### src/rtl/prog_sync_fifo.sv
// Single-clock FIFO with show-ahead read data and programmable almost-full/almost-empty levels.
// Sticky overflow/underflow flags are built only when PROG_SYNC_FIFO_ERR_FLAGS_EN is defined.
module prog_sync_fifo #(
  parameter int WIDTH     = 16,
  parameter int ADDR_BITS = 3,
  parameter int AF_LEVEL  = 6,
  parameter int AE_LEVEL  = 2
) (
  input  logic                 clk,
  input  logic                 rst,
  input  logic [WIDTH-1:0]     wdata,
  input  logic                 wen,
  input  logic                 ren,
  input  logic                 clr_err,
  output logic [WIDTH-1:0]     rdata,
  output logic                 is_full,
  output logic                 is_empty,
  output logic                 almost_full,
  output logic                 almost_empty,
  output logic [ADDR_BITS:0]   count,
  output logic                 overflow,
  output logic                 underflow
);

  localparam int                 DEPTH    = 1 << ADDR_BITS;
  localparam logic [ADDR_BITS:0] C_DEPTH  = (ADDR_BITS + 1)'(DEPTH);
  localparam logic [ADDR_BITS:0] C_AF     = (ADDR_BITS + 1)'(AF_LEVEL);
  localparam logic [ADDR_BITS:0] C_AE     = (ADDR_BITS + 1)'(AE_LEVEL);
  localparam logic [ADDR_BITS:0] C_ONE    = (ADDR_BITS + 1)'(1);
  localparam logic [ADDR_BITS-1:0] C_PTR1 = ADDR_BITS'(1);

  logic [WIDTH-1:0]     r_mem [DEPTH];
  logic [ADDR_BITS-1:0] r_wr_ptr;
  logic [ADDR_BITS-1:0] r_rd_ptr;
  logic [ADDR_BITS:0]   r_count;
  logic                 w_full;
  logic                 w_empty;
  logic                 w_wr_acc;
  logic                 w_rd_acc;

  // Status flags depend on the registered count only, never on wen/ren.
  assign w_full       = (r_count == C_DEPTH);
  assign w_empty      = (r_count == '0);
  assign w_wr_acc     = wen & ~w_full;
  assign w_rd_acc     = ren & ~w_empty;

  assign is_full      = w_full;
  assign is_empty     = w_empty;
  assign almost_full  = (r_count >= C_AF);
  assign almost_empty = (r_count <= C_AE);
  assign count        = r_count;
  assign rdata        = r_mem[r_rd_ptr];

  // NOTE: the storage array has no reset; clearing the pointers and count is what discards data.
  always_ff @(posedge clk) begin
    if (w_wr_acc) r_mem[r_wr_ptr] <= wdata;
  end

  always_ff @(posedge clk or negedge rst) begin
    if (!rst) begin
      r_wr_ptr <= '0;
      r_rd_ptr <= '0;
      r_count  <= '0;
    end else begin
      if (w_wr_acc) r_wr_ptr <= r_wr_ptr + C_PTR1;
      if (w_rd_acc) r_rd_ptr <= r_rd_ptr + C_PTR1;
      case ({w_wr_acc, w_rd_acc})
        2'b10:   r_count <= r_count + C_ONE;
        2'b01:   r_count <= r_count - C_ONE;
        default: r_count <= r_count;
      endcase
    end
  end

`ifdef PROG_SYNC_FIFO_ERR_FLAGS_EN
  logic r_overflow;
  logic r_underflow;

  // A new error event wins over a coincident clear.
  always_ff @(posedge clk or negedge rst) begin
    if (!rst) begin
      r_overflow  <= 1'b0;
      r_underflow <= 1'b0;
    end else begin
      r_overflow  <= (wen & w_full)  | (r_overflow  & ~clr_err);
      r_underflow <= (ren & w_empty) | (r_underflow & ~clr_err);
    end
  end

  assign overflow  = r_overflow;
  assign underflow = r_underflow;
`else
  logic w_unused;

  assign w_unused  = clr_err;
  assign overflow  = 1'b0;
  assign underflow = 1'b0;
`endif

endmodule

### config.mk
export PLATFORM = ihp-sg13g2
export DESIGN_NAME = prog_sync_fifo
export DESIGN_NICKNAME = d
export VERILOG_FILES = /design/src/rtl/prog_sync_fifo.sv
export SDC_FILE = /design/constraint.sdc
export NUM_CORES = 1
export LEC_CHECK = 0
export ABC_AREA = 1
export BUFFER_PORTS_ARGS = -buffer_cell sg13g2_buf_2
export CORE_UTILIZATION = 59
export DETAILED_ROUTE_END_ITERATION = 7
export PLACE_DENSITY = 0.78
export SLEW_MARGIN = 30
export SYNTH_ARGS = -nofsm -noshare
export SYNTH_HDL_FRONTEND = slang
export SYNTH_SLANG_ARGS = --single-unit
export TNS_END_PERCENT = 20
### constraint.sdc
create_clock -name clk -period 1.34 [get_ports clk]
set_input_delay 0.268 -clock clk [delete_from_list [all_inputs] [get_ports clk]]
set_output_delay 0.268 -clock clk [all_outputs]
set_load 0.02 [all_outputs]
Word-level counts from Yosys, hierarchy flattened
Memories as Yosys holds them, arrays and structs flattened.
Index checks and enable logic that the tools add are counted.
{"block": "op_classes", "n_addsub": 4, "order_cmp": 2, "eq_ne": 3, "n_mux": 3, "bitwise": 4, "reduce_logical": 2}
{"cell": "$pmux W4 S2", "count": 1}
{"cell": "$add A3 B1 Y3 const B", "count": 2}
{"cell": "$add A4 B1 Y4 const B", "count": 1}
{"cell": "$eq A4 B4 Y1 const B", "count": 1}
{"cell": "$ge A4 B3 Y1 const B", "count": 1}
{"cell": "$le A4 B2 Y1 const B", "count": 1}
{"cell": "$logic_not A4 Y1", "count": 1}
{"cell": "$sub A4 B1 Y4 const B", "count": 1}
{"cell": "$and A1 B1 Y1", "count": 2}
{"cell": "$eq A2 B1 Y1 const B", "count": 1}
{"cell": "$eq A2 B2 Y1 const B", "count": 1}
{"cell": "$mux W1", "count": 2}
{"cell": "$not A1 Y1", "count": 2}
{"cell": "$reduce_bool A2 Y1", "count": 1}
{"block": "totals", "register_bits": 10, "ram_bits": 128, "in_bits": 21, "elab_cells": 22, "memories": 1}
{"memory": "r_mem", "words": 8, "width": 16, "rd": 1, "rd_clocked_by_memory_dff": 0, "write_ports": 1, "line": "32", "rtl": "logic [WIDTH-1:0] r_mem [DEPTH];"}

Logic depth before layout (Yosys ltp)
Gate-level depths: netlist of run 1.
{"block": "logic_depth", "ltp_word": 5, "depth_mapped": 11}

Worst setup path after synthesis of run 1
No wires, ideal clock.
{"block": "synth_timing", "kind": "reg-to-output", "from": "register r_rd_ptr[0]", "to": "output rdata[14]", "arrival_time_ns": 0.916, "slack_ns": 0.156, "path_stages_with_launch": 6, "path_cell_list": "dfrbpq_1 > buf_2 > buf_1 > mux2_1 > a221oi_1 > nor2_1"}
{"block": "synth_via", "elab_chain_len": 1}
{"item": "start: declaration", "line": "34", "rtl": "logic [ADDR_BITS-1:0] r_rd_ptr;"}
{"item": "start signal: assignment", "line": "66", "rtl": "if (w_rd_acc) r_rd_ptr <= r_rd_ptr + C_PTR1;"}
{"item": "$mem_v2 Z8 W16"}
{"item": "end: declaration", "line": "15", "rtl": "output logic [WIDTH-1:0] rdata,"}
Every way passes these cells.

Worst setup path in the final report of run 1
{"block": "layout_timing", "from": "register r_rd_ptr[0]", "to": "output rdata[7]"}
The elaborated chain is that of the path after synthesis.

==> results by group, run 1 <==
Yosys
  – XOR/XNOR share of the synthesized area: under 10%
  – Yosys top cell by area: dfrbpq_1
  – Synth Instances: between 600 and 700
  – Most common cell in the synthesized netlist: o21ai_1
  – Post-synthesis sequential area ratio: 58.5%
  – Post-synthesis compound-gate area fraction: 18.5%
  – Main combinational cell family by area after synthesis: compound AO/OA/AOI/OAI gates
  – Syn avg cell area: 17.3 sq um
  – YS warnings: 1
  – Simple-Gate Fraction of Synth Area: 13.2%
  – Mux cell area share after synthesis: 2.35%
  – Synth top area share: between 50% and 60%
  – Top post-synthesis cells by area: dfrbpq_1, o21ai_1, nand2_1
  – Post-synthesis cell area: 11,600 sq um
  – Number of synthesized register bits: 138
  – Most frequent cells after synthesis: o21ai_1, nand2_1, dfrbpq_1, inv_1, a21oi_1
  – Ys flop type: dfrbpq_1
  – Netlist cell types: 27

Clock network
  – CTS tree: done
  – CTS Root Cell: buf_8
  – Latest clock arrival within the worst-skew pair: 0.37 ns
  – Clk slew on worst S/H paths: 0.03 ns
  – CTS buffer count: 49
  – Sink Count: 138
  – H-tree depth: 5
  – Maximum buffer depth of the clock tree: 3

Job
  – Max_cap viols: 0

Placement
  – Pre-CTS setup slack: 0.00324 ns
  – Dpl cell area: 13,300 sq um
  – Placer Congestion: 0.479
  – Hpwl dp: 16.2 mm
  – Number of buffers added on ports: 43

Setup path
  – Worst Path Required: 1.07 ns
  – Buf/Inv on CP: 3
  – CP most frequent cell: buf_8
  – Arrival time at the worst endpoint: 1.35 ns
  – CP endpoint kind: output port
  – Critical path type: flop to output port
  – Cells along the critical path: buf_8 > buf_1 > mux2_1 > a221oi_1 > a21oi_2 > buf_8
  – CP startpoint kind: flop
  – CP max stage delay: 0.24 ns
  – Max FO, Critical Path: 5
  – Slowest stage cell, crit path: dfrbpq_2
  – Critical path's top delay family: buffers and inverters

Global route
  – Metal2 Track Usage GR: 29.4%
  – First-pass GRT wire length: 38.2 mm
  – Largest net degree at the start of global routing: 17
  – Metal4 Resource Use GR: 0.516%
  – Antenna violations before repair: 0
  – Total GRT Usage: 10.9%
  – Busiest layer in global routing: Metal2
  – Metal3 Use GR: around 15%
  – Global route total overflow: 0
  – Vias in the first global route: 5,535

STA
  – Post-route minimum period: 1.61 ns
  – Slew Viols, Final: 0
  – Final Hold Viols: 0
  – Final Worst Setup Slack: -0.274 ns
  – Final setup vio count: 16
  – Max-fanout violation count: 1
  – RSZ-0062 raised after global routing: true
  – Max-slew headroom: between 90% and 100%
  – Maximum clock rate: 620 MHz
  – Worst-Margin Slew: 0.231 ns
  – Tcrit/Tclk final: 120%
  – Clock Skew: 0.0148 ns

Detailed routing
  – Via density: 6.02
  – Initial DRC count: a little over 500
  – WL Metal4: 1.72 mm
  – Metal3 Wirelength: 9.71 mm
  – Wl on Metal2: 13.3 mm
  – Final wirelength: 24.7 mm
  – Routed via count: about 5,600
  – Drc violations: 0
  – Routed Antenna Nets: 0
  – 1st-pass router iterations: 5
  – Routed len/inst: ~26 um

Floorplan
  – Die Area: 30,600 sq um
  – Die Ht: 175 um
  – Die width: 175 um
  – Initial Util: roughly three fifths
  – Row cnt: 36
  – IO Pins: 47
  – N_taps: 0
  – Total core area: 19,000 sq um

Power
  – Sw Share: 27.4%
  – Total chip power: 19,700 uW
  – Power per cell area: 1280 nW/um^2
  – Leak: approximately 0.37 uW
  – Power Internal: roughly 14,000 uW
  – Clock share of power: 25.8%
  – Peak supply drop: 19.9 mV
  – Sw power: approximately 5400 uW
  – Power share of the sequential group: 45.0%
  – Comb pwr share: 29.3%

Status
  – Status: finished, violations left
  – Failing checks: max-fanout violations, negative setup slack

Layout
  – FILL cells: 700
  – Layout area overhead: 32.4%
  – Share of layout cells above drive strength 1: between 10% and 20%
  – Fin nets: 950
  – Final Cell Area: 15,300 sq um
  – N_diodes: 0

Hold path
  – Min-Delay Path Class: primary input to asynchronous set/reset pin
==> worst reg2reg max path: stages, from the launching register on <==
cell,delay (ns)
dfrbpq_2,0.21
nor2_2,0.06
nand2_2,0.04
nand2_2,0.11
nor2_2,0.13
inv_2,0.06
nor2_2,0.09
nand2_2,0.12
buf_8,0.13
buf_1,0.10
o21ai_1,0.11
==> cell families after synthesis <==
logic type | count (synthesis)
other | 2
muxes | 15
xor gates and xnor gates | 10
and+or+nand+nor | 193
AOI/OAI and AO/OA | 215
buffers and inverters | 94
DFF | 138
==> worst paths after layout <==
| path | from | end | slack [ns] | depth (start not counted) |
|---|---|---|---|---|
| min in group clk | wen | r_wr_ptr[0]$_DFFE_PN0P_ | 0.16 | 3 |
| min | rst | count[1]$_DFFE_PN0P_ | 0.10 | 1 |
| max reg2reg | count[1]$_DFFE_PN0P_ | r_mem[5][10]$_DFFE_PP_ | 0.06 | 10 |
| min reg2reg | r_mem[5][12]$_DFFE_PP_ | r_mem[5][12]$_DFFE_PP_ | 0.29 | 2 |
| max | r_rd_ptr[0]$_DFFE_PN0P_ | rdata[7] | -0.27 | 6 |
| max in group asynchronous | rst | r_wr_ptr[2]$_DFFE_PN0P_ | 0.94 | 2 |
==> flip-flops by register name (all words and copies together), names as in the netlist <==
signal	count
r_wr_ptr	3
r_mem	128
count	4
r_rd_ptr	3
==> placed cells by master (no fill, tap or decap), types with 2 or more instances in the layout <==
master,n
buf_1,36
nor2b_1,8
nand2_1,135
tiehi,128
nand3_1,7
a21oi_2,7
buf_4,13
nand2b_1,11
a221oi_1,24
a21oi_1,19
dfrbpq_2,3
mux2_1,15
a22oi_1,16
inv_2,3
o21ai_1,142
nor2_2,7
tielo,2
buf_2,54
a21o_1,7
buf_16,19
nor2_1,7
nor4_1,2
inv_4,3
buf_8,56
nand2_2,14
dfrbpq_1,135
inv_1,52
xnor2_1,10
==> routing by layer <==
| layer | part of all wire (%) | up-vias |
|---|---|---|
| Metal5 | 0 | - |
| Metal4 | 7.0 | 0 |
| Metal3 | 39 | 286 |
| Metal2 | 54 | 2565 |
| Metal1 | - | 2792 |
==> layout make-up <==
| cell class | count | area [sq um] | area share [%] |
|---|---|---|---|
| clock buffers | 49 | 1500 | 9.83 |
| clock inverters | 10 | 54.4 | 0.356 |
| inverters | 48 | 283 | 1.85 |
| multi-input cells | 433 | 4130 | 27.0 |
| flip-flops and latches | 138 | 6770 | 44.2 |
| tie cells | 130 | 943 | 6.17 |
| repair buffers | 129 | 1620 | 10.6 |
==> stage by stage <==
step / hold WS (ns) / util, % / std cells / TNS [ns]
5_1_grt: 0.0881 / 80.5 / 937 / -5.35
2_1_floorplan: 0.265 / - / 795 / 0
3_5_place_dp: 0.281 / 69.8 / 873 / 0
6_report: 0.104 / 80.5 / 937 / -3.51
3_3_place_gp: 0.275 / 69.8 / 873 / 0
4_1_cts: 0.0873 / 79.1 / 935 / -3.62
==> timing repair <==
item,CTS,global route
setup buffers,3,2
endpoints found under the setup margin,18,77
hold buffers,0,0
pin swaps,10,15
resized for setup,28,40
gates cloned,0,0
==> power by group through the flow <==
stage / logic (uW) / registers (uW) / clock network [uW]
final: 5760 / 8840 / 5060
after global routing: 6300 / 8960 / 5300
after CTS: 5270 / 8800 / 5070
after detailed placement: 4890 / 8800 / 0
after global placement: 4740 / 8710 / 0
after floorplan: 3170 / 8600 / 0
(Power assumes the default switching activity.)
==> run 2: changes to the inputs <==
- ABC_AREA: 1 -> default
- CORE_UTILIZATION: 59 -> 35
- PLACE_DENSITY: 0.78 -> 0.49
==> results by group, run 2 <==
Global route
  – Largest net degree at the start of global routing: 17
  – First-pass GRT wire length: 30.7 mm
  – Metal4 Resource Use GR: less than 1%
  – Metal3 Use GR: about a tenth
  – Total GRT Usage: under 10%
  – Metal2 Track Usage GR: 13.4%
  – Busiest layer in global routing: Metal2
  – Antenna violations before repair: 0
  – Global route total overflow: 0
  – Vias in the first global route: between 4,000 and 5,000

Yosys
  – Most frequent cells after synthesis: dfrbpq_1, mux2_1, mux4_1, buf_1, buf_8
  – Ys flop type: dfrbpq_1
  – Post-synthesis cell area: 12,000 sq um
  – Syn avg cell area: 28.1 sq um
  – Synth top area share: 56.2%
  – Main combinational cell family by area after synthesis: multiplexers
  – Simple-Gate Fraction of Synth Area: about 3.2%
  – Post-synthesis compound-gate area fraction: less than 1%
  – Number of synthesized register bits: 138
  – Top post-synthesis cells by area: dfrbpq_1, mux2_1, mux4_1
  – Post-synthesis sequential area ratio: between 50% and 60%
  – Netlist cell types: 35
  – XOR/XNOR share of the synthesized area: 0.966%
  – Yosys top cell by area: dfrbpq_1
  – Mux cell area share after synthesis: 32.0%
  – Synth Instances: 428
  – YS warnings: 1

Power
  – Peak supply drop: about 13 mV
  – Leak: between 1 and 1.5 uW
  – Power per cell area: 1360 nW/um^2

Layout
  – Most frequent cells in the layout: dfrbpq_1, mux2_1, tiehi
  – Fin nets: 670
  – Area of the multi-input gates: about 4500 sq um
  – Final design utilization: 44.5%
  – Layout area overhead: 24.2%
  – Max reg flops: 128
  – Share of layout cells above drive strength 1: 22.2%
  – N_diodes: 0
  – FILL cells: 1,882
  – Most flops, register: r_mem
  – Most common cell after layout, fill and taps aside: dfrbpq_1
  – Storage element area: 6770 sq um

Status
  – Failing checks: max-fanout violations, negative setup slack
  – Status: finished, violations left

Floorplan
  – Die width: approximately 220 um
  – Total core area: 33,500 sq um
  – IO Pins: 47
  – N_taps: 0
  – Row cnt: 48
  – Die Ht: around 220 um
  – Die Area: 48,500 sq um
  – Initial Util: 35.9%

STA
  – Final Hold Viols: 0
  – RSZ-0062 raised after global routing: true
  – Final setup vio count: 16
  – Final Worst Setup Slack: -0.162 ns
  – Max-fanout violation count: 1
  – Clock Skew: around 0.0037 ns
  – Maximum clock rate: 666 MHz
  – Worst-Margin Slew: 0.243 ns
  – Slew Viols, Final: 0
  – Post-route minimum period: 1.50 ns
  – Tcrit/Tclk final: 112%
  – Worst Hold Slack: between 0.08 and 0.09 ns
  – Max-slew headroom: 90.3%

Placement
  – Number of buffers added on ports: 43
  – Hpwl dp: about 14 mm
  – Placer Congestion: 0.491
  – Pre-CTS setup slack: around 0.094 ns

Setup path
  – Slowest stage cell, crit path: mux4_1
  – Critical path type: flop to output port
  – CP endpoint kind: output port
  – CP startpoint kind: flop
  – Worst Path Required: around 1.1 ns
  – CP max stage delay: 0.23 ns
  – Arrival time at the worst endpoint: 1.23 ns
  – Cells along the critical path: buf_8 > buf_16 > mux4_1 > mux2_2 > buf_8
  – Max FO, Critical Path: 6
  – R2R depth: 7
  – CP most frequent cell: buf_8

Detailed routing
  – 1st-pass router iterations: 4
  – Via density: between 5 and 6
  – Routed Antenna Nets: 0
  – Initial DRC count: 114
  – Drc violations: 0
  – Routed len/inst: 30.1 um
  – Final wirelength: ~20 mm
  – Routed via count: around 3,700

Clock network
  – Latest clock arrival within the worst-skew pair: 0.37 ns
  – Clk slew on worst S/H paths: 0.02 ns
  – Maximum buffer depth of the clock tree: 3
  – CTS Root Cell: buf_8
  – CTS buffer count: 49
  – Sink Count: 138
  – H-tree depth: 5
  – CTS tree: done

Job
  – Max_cap viols: 0

Hold path
  – Min-Delay Path Class: primary input to asynchronous set/reset pin
==> run 2: cell count changes after synthesis, sizes merged, moves of 6 or more <==
cell / previous run / this run
a21oi: 26 / 4
nand2b: 11 / 1
o21ai: 142 / 3
inv: 48 / 5
a22oi: 16 / 1
buf: 46 / 52
nand2: 149 / 7
nor2: 14 / 4
a221oi: 24 / 0
mux2: 15 / 144
mux4: 0 / 32
==> run 2: final cells by class <==
class / instances / area share (%)
clock buffer: 49 / 10.1
multi-input combinational: 231 / 29.9
sequential: 138 / 45.3
tie: 130 / 6.32
inverter: 5 / 0.316
timing repair buffer: 94 / 7.73
clock inverter: 10 / 0.365
==> run 2: worst max-delay path, delay by kind of cell (launching register included) <==
kind                   cells  cell delay, ns
flip-flops                 1            0.20
buffers and inverters      3            0.29
multiplexers               2            0.39
==> run 2: cell families (layout without fill, tap and decap cells) <==
family | Yosys count | after routing
xor gates and xnor gates | 8 | 8
muxes | 176 | 176
and+or+nand+nor | 37 | 37
DFF | 138 | 138
other | 2 | 130
AOI/OAI and AO/OA | 10 | 10
buffers and inverters | 57 | 158
==> run 2: where the power goes <==
| part | total [uW] | internal (uW) | switching (uW) |
|---|---|---|---|
| registers | 9140 | 8420 | 718 |
| clock network | 5040 | 3560 | 1490 |
| logic | 6100 | 3870 | 2230 |
| total | 20300 | 15800 | 4440 |
==> run 2: metal layers <==
layer   routed length (um)  vias to the layer above
Metal1                   -                     2022
Metal2               10300                     1630
Metal3                9300                       43
Metal4                 216                        6
Metal5                  24                        -
==> run 2: final timing paths <==
kind	from	to	slack, ns
worst min-delay path	rst	count[1]$_DFFE_PN0P_	0.08
min in group clk	ren	count[1]$_DFFE_PN0P_	0.14
worst min register to register	r_mem[3][10]$_DFFE_PP_	r_mem[3][10]$_DFFE_PP_	0.31
max in group asynchronous	rst	r_rd_ptr[1]$_DFFE_PN0P_	0.95
worst max-delay path	r_rd_ptr[1]$_DFFE_PN0P_	rdata[1]	-0.16
worst max register to register	count[1]$_DFFE_PN0P_	r_mem[0][1]$_DFFE_PP_	0.11
==> run 2: timing repair <==
item	in CTS	in global routing
setup buffers	4	0
endpoints found under the setup margin	19	22
pin swaps	0	0
resized for setup	15	18
hold buffers	0	0
==> run 2: per-stage QoR <==
step / power, uW / cells / cell area [sq um] / TNS, ns
after floorplan: 13500 / 556 / 13000 / 0
after CTS: 20200 / 657 / 14800 / -2.73
final: 20300 / 657 / 14900 / -2.12
after global placement: 14800 / 594 / 13100 / 0
after detailed placement: 14900 / 594 / 13100 / 0
after global routing: 21200 / 657 / 14900 / -3.26
==> run 3: changes to the inputs <==
- CORE_ASPECT_RATIO: default -> 0.75
- PLACE_DENSITY: 0.49 -> default
==> results by group, run 3 (synthesis gave the netlist of run 2 again) <==
Status
  – Status: finished, violations left
  – Failing checks: max-fanout violations, negative setup slack

Global route
  – Largest net degree at the start of global routing: 17
  – Metal3 Use GR: a little under a tenth
  – Busiest layer in global routing: Metal2
  – First-pass GRT wire length: ~30 mm
  – Metal4 Resource Use GR: 0%
  – Vias in the first global route: 4,282
  – Total GRT Usage: about 5.4%
  – Metal2 Track Usage GR: 12.9%
  – Antenna violations before repair: 0
  – Global route total overflow: 0

Clock network
  – Clk slew on worst S/H paths: about 0.030 ns
  – CTS Root Cell: buf_8
  – H-tree depth: 5
  – Maximum buffer depth of the clock tree: 3
  – Hold_buf cts: 0
  – Latest clock arrival within the worst-skew pair: 0.36 ns
  – Sink Count: about 140
  – CTS tree: done
  – CTS buffer count: 49
  – Post-CTS Setup Inserts: 0

STA
  – Final Worst Setup Slack: -0.159 ns
  – Max-slew headroom: 89.3%
  – Max-fanout violation count: 1
  – RSZ-0062 raised after global routing: true
  – Worst Hold Slack: between 0.08 and 0.09 ns
  – Clock Skew: 0.00583 ns
  – Final Hold Viols: 0
  – Final setup vio count: 16
  – Slew Viols, Final: 0
  – Post-route minimum period: 1.50 ns
  – Worst-Margin Slew: 0.269 ns
  – Tcrit/Tclk final: 112%
  – Maximum clock rate: ~670 MHz

Setup path
  – CP endpoint kind: output port
  – Worst Path Required: between 1 and 1.5 ns
  – R2R Path End: r_mem[4][1]$_DFFE_PP_
  – Max FO, Critical Path: 7
  – CP startpoint kind: flop
  – Critical path type: flop to output port
  – R2R depth: 7
  – Worst reg2reg setup slack: about 0.1 ns
  – FF-to-FF Start: count[0]$_DFFE_PN0P_
  – Arrival time at the worst endpoint: around 1.2 ns

Detailed routing
  – Routed len/inst: 29.8 um
  – Via density: ~5.7
  – Drc violations: 0
  – Routed via count: 3,731
  – Initial DRC count: 139
  – Final wirelength: 19.4 mm
  – 1st-pass router iterations: 4
  – Routed Antenna Nets: 0

Placement
  – Cell count after placement: a little under 600
  – Dpl cell area: about 13,000 sq um
  – Hpwl dp: 13.8 mm
  – Number of buffers added on ports: 43
  – Placer Congestion: 0.467

Layout
  – Most frequent cells in the layout: dfrbpq_1, mux2_1, tiehi
  – N_diodes: 0
  – Non-filler cells, final: between 600 and 700
  – Most flops, register: r_mem
  – Fin nets: 662
  – Most common cell after layout, fill and taps aside: dfrbpq_1
  – Final Cell Area: 14,700 sq um
  – Layout area overhead: 22.5%
  – FILL cells: 1,917
  – Max reg flops: ~130
  – Share of layout cells above drive strength 1: around a fifth

Power
  – Total chip power: between 20,000 and 25,000 uW
  – Peak supply drop: 7.40 mV
  – Power per cell area: 1360 nW/um^2
  – Leak: 1.32 uW

Floorplan
  – Total core area: 33,900 sq um
  – Die width: 249 um
  – IO Pins: 47
  – Die Ht: 196 um
  – Initial Util: 35.5%
  – N_taps: 0
  – Die Area: 48,700 sq um
  – Row cnt: 42

Hold path
  – Min-Delay Path Class: primary input to asynchronous set/reset pin

Job
  – Max_cap viols: 0
run 3: metrics by stage:
stage	worst slack [ns]	setup TNS [ns]	util, %
2_1_floorplan	0.107	0	-
3_3_place_gp	0.0746	0	38.4
3_5_place_dp	0.0500	0	38.4
4_1_cts	-0.187	-2.75	43.3
5_1_grt	-0.235	-3.53	43.4
6_report	-0.159	-2.29	43.4
run 3: timing repair:
| item | in CTS | in global routing |
|---|---|---|
| pin swaps | 0 | 2 |
| cloned | 0 | 0 |
| gates resized for setup | 15 | 7 |
| setup endpoints to repair | 18 | 38 |
run 3: power breakdown:
group	total [uW]	internal (uW)	switching [uW]
sequential	9180	8420	755
clock	5040	3550	1480
combinational	5790	3600	2190
total	20000	15600	4430
run 3: how the worst max path moves through the flow:
stage / startpoint / end / slack [ns] / cells after the start
floorplan: r_rd_ptr[1]$_DFFE_PN0P_ / rdata[0] / 0.11 / 4
global placement: count[0]$_DFFE_PN0P_ / r_mem[5][8]$_DFFE_PP_ / 0.07 / 6
detailed placement: count[0]$_DFFE_PN0P_ / r_mem[5][2]$_DFFE_PP_ / 0.05 / 6
CTS: r_rd_ptr[1]$_DFFE_PN0P_ / rdata[13] / -0.19 / 5
global route: r_rd_ptr[1]$_DFFE_PN0P_ / rdata[13] / -0.24 / 5
finish: r_rd_ptr[1]$_DFFE_PN0P_ / rdata[13] / -0.16 / 5
run 3: cell type report:
cell class	count	area, sq um	area share (%)
Clock buffer	49	1500	10.2
Clock inverter	10	54.4	0.369
Inverter	5	45.4	0.308
Multi-Input combinational cell	231	4450	30.2
Sequential cell	138	6760	45.9
Tie cell	130	943	6.40
Timing Repair Buffer	86	976	6.63
run 3: layer usage:
| metal | part of all wire, % | up-vias | wire length [um] |
|---|---|---|---|
| Metal1 | - | 1998 | - |
| Metal2 | 55 | 1701 | 10700 |
| Metal3 | 44 | 32 | 8570 |
| Metal4 | 0.39 | 0 | 76 |
| Metal5 | 0 | - | 0 |
run 3: critical path, stage by stage, from the launching register on:
cell	delay (ns)
dfrbpq_1	0.18
buf_8	0.11
buf_8	0.10
mux4_1	0.22
mux2_2	0.16
buf_8	0.09
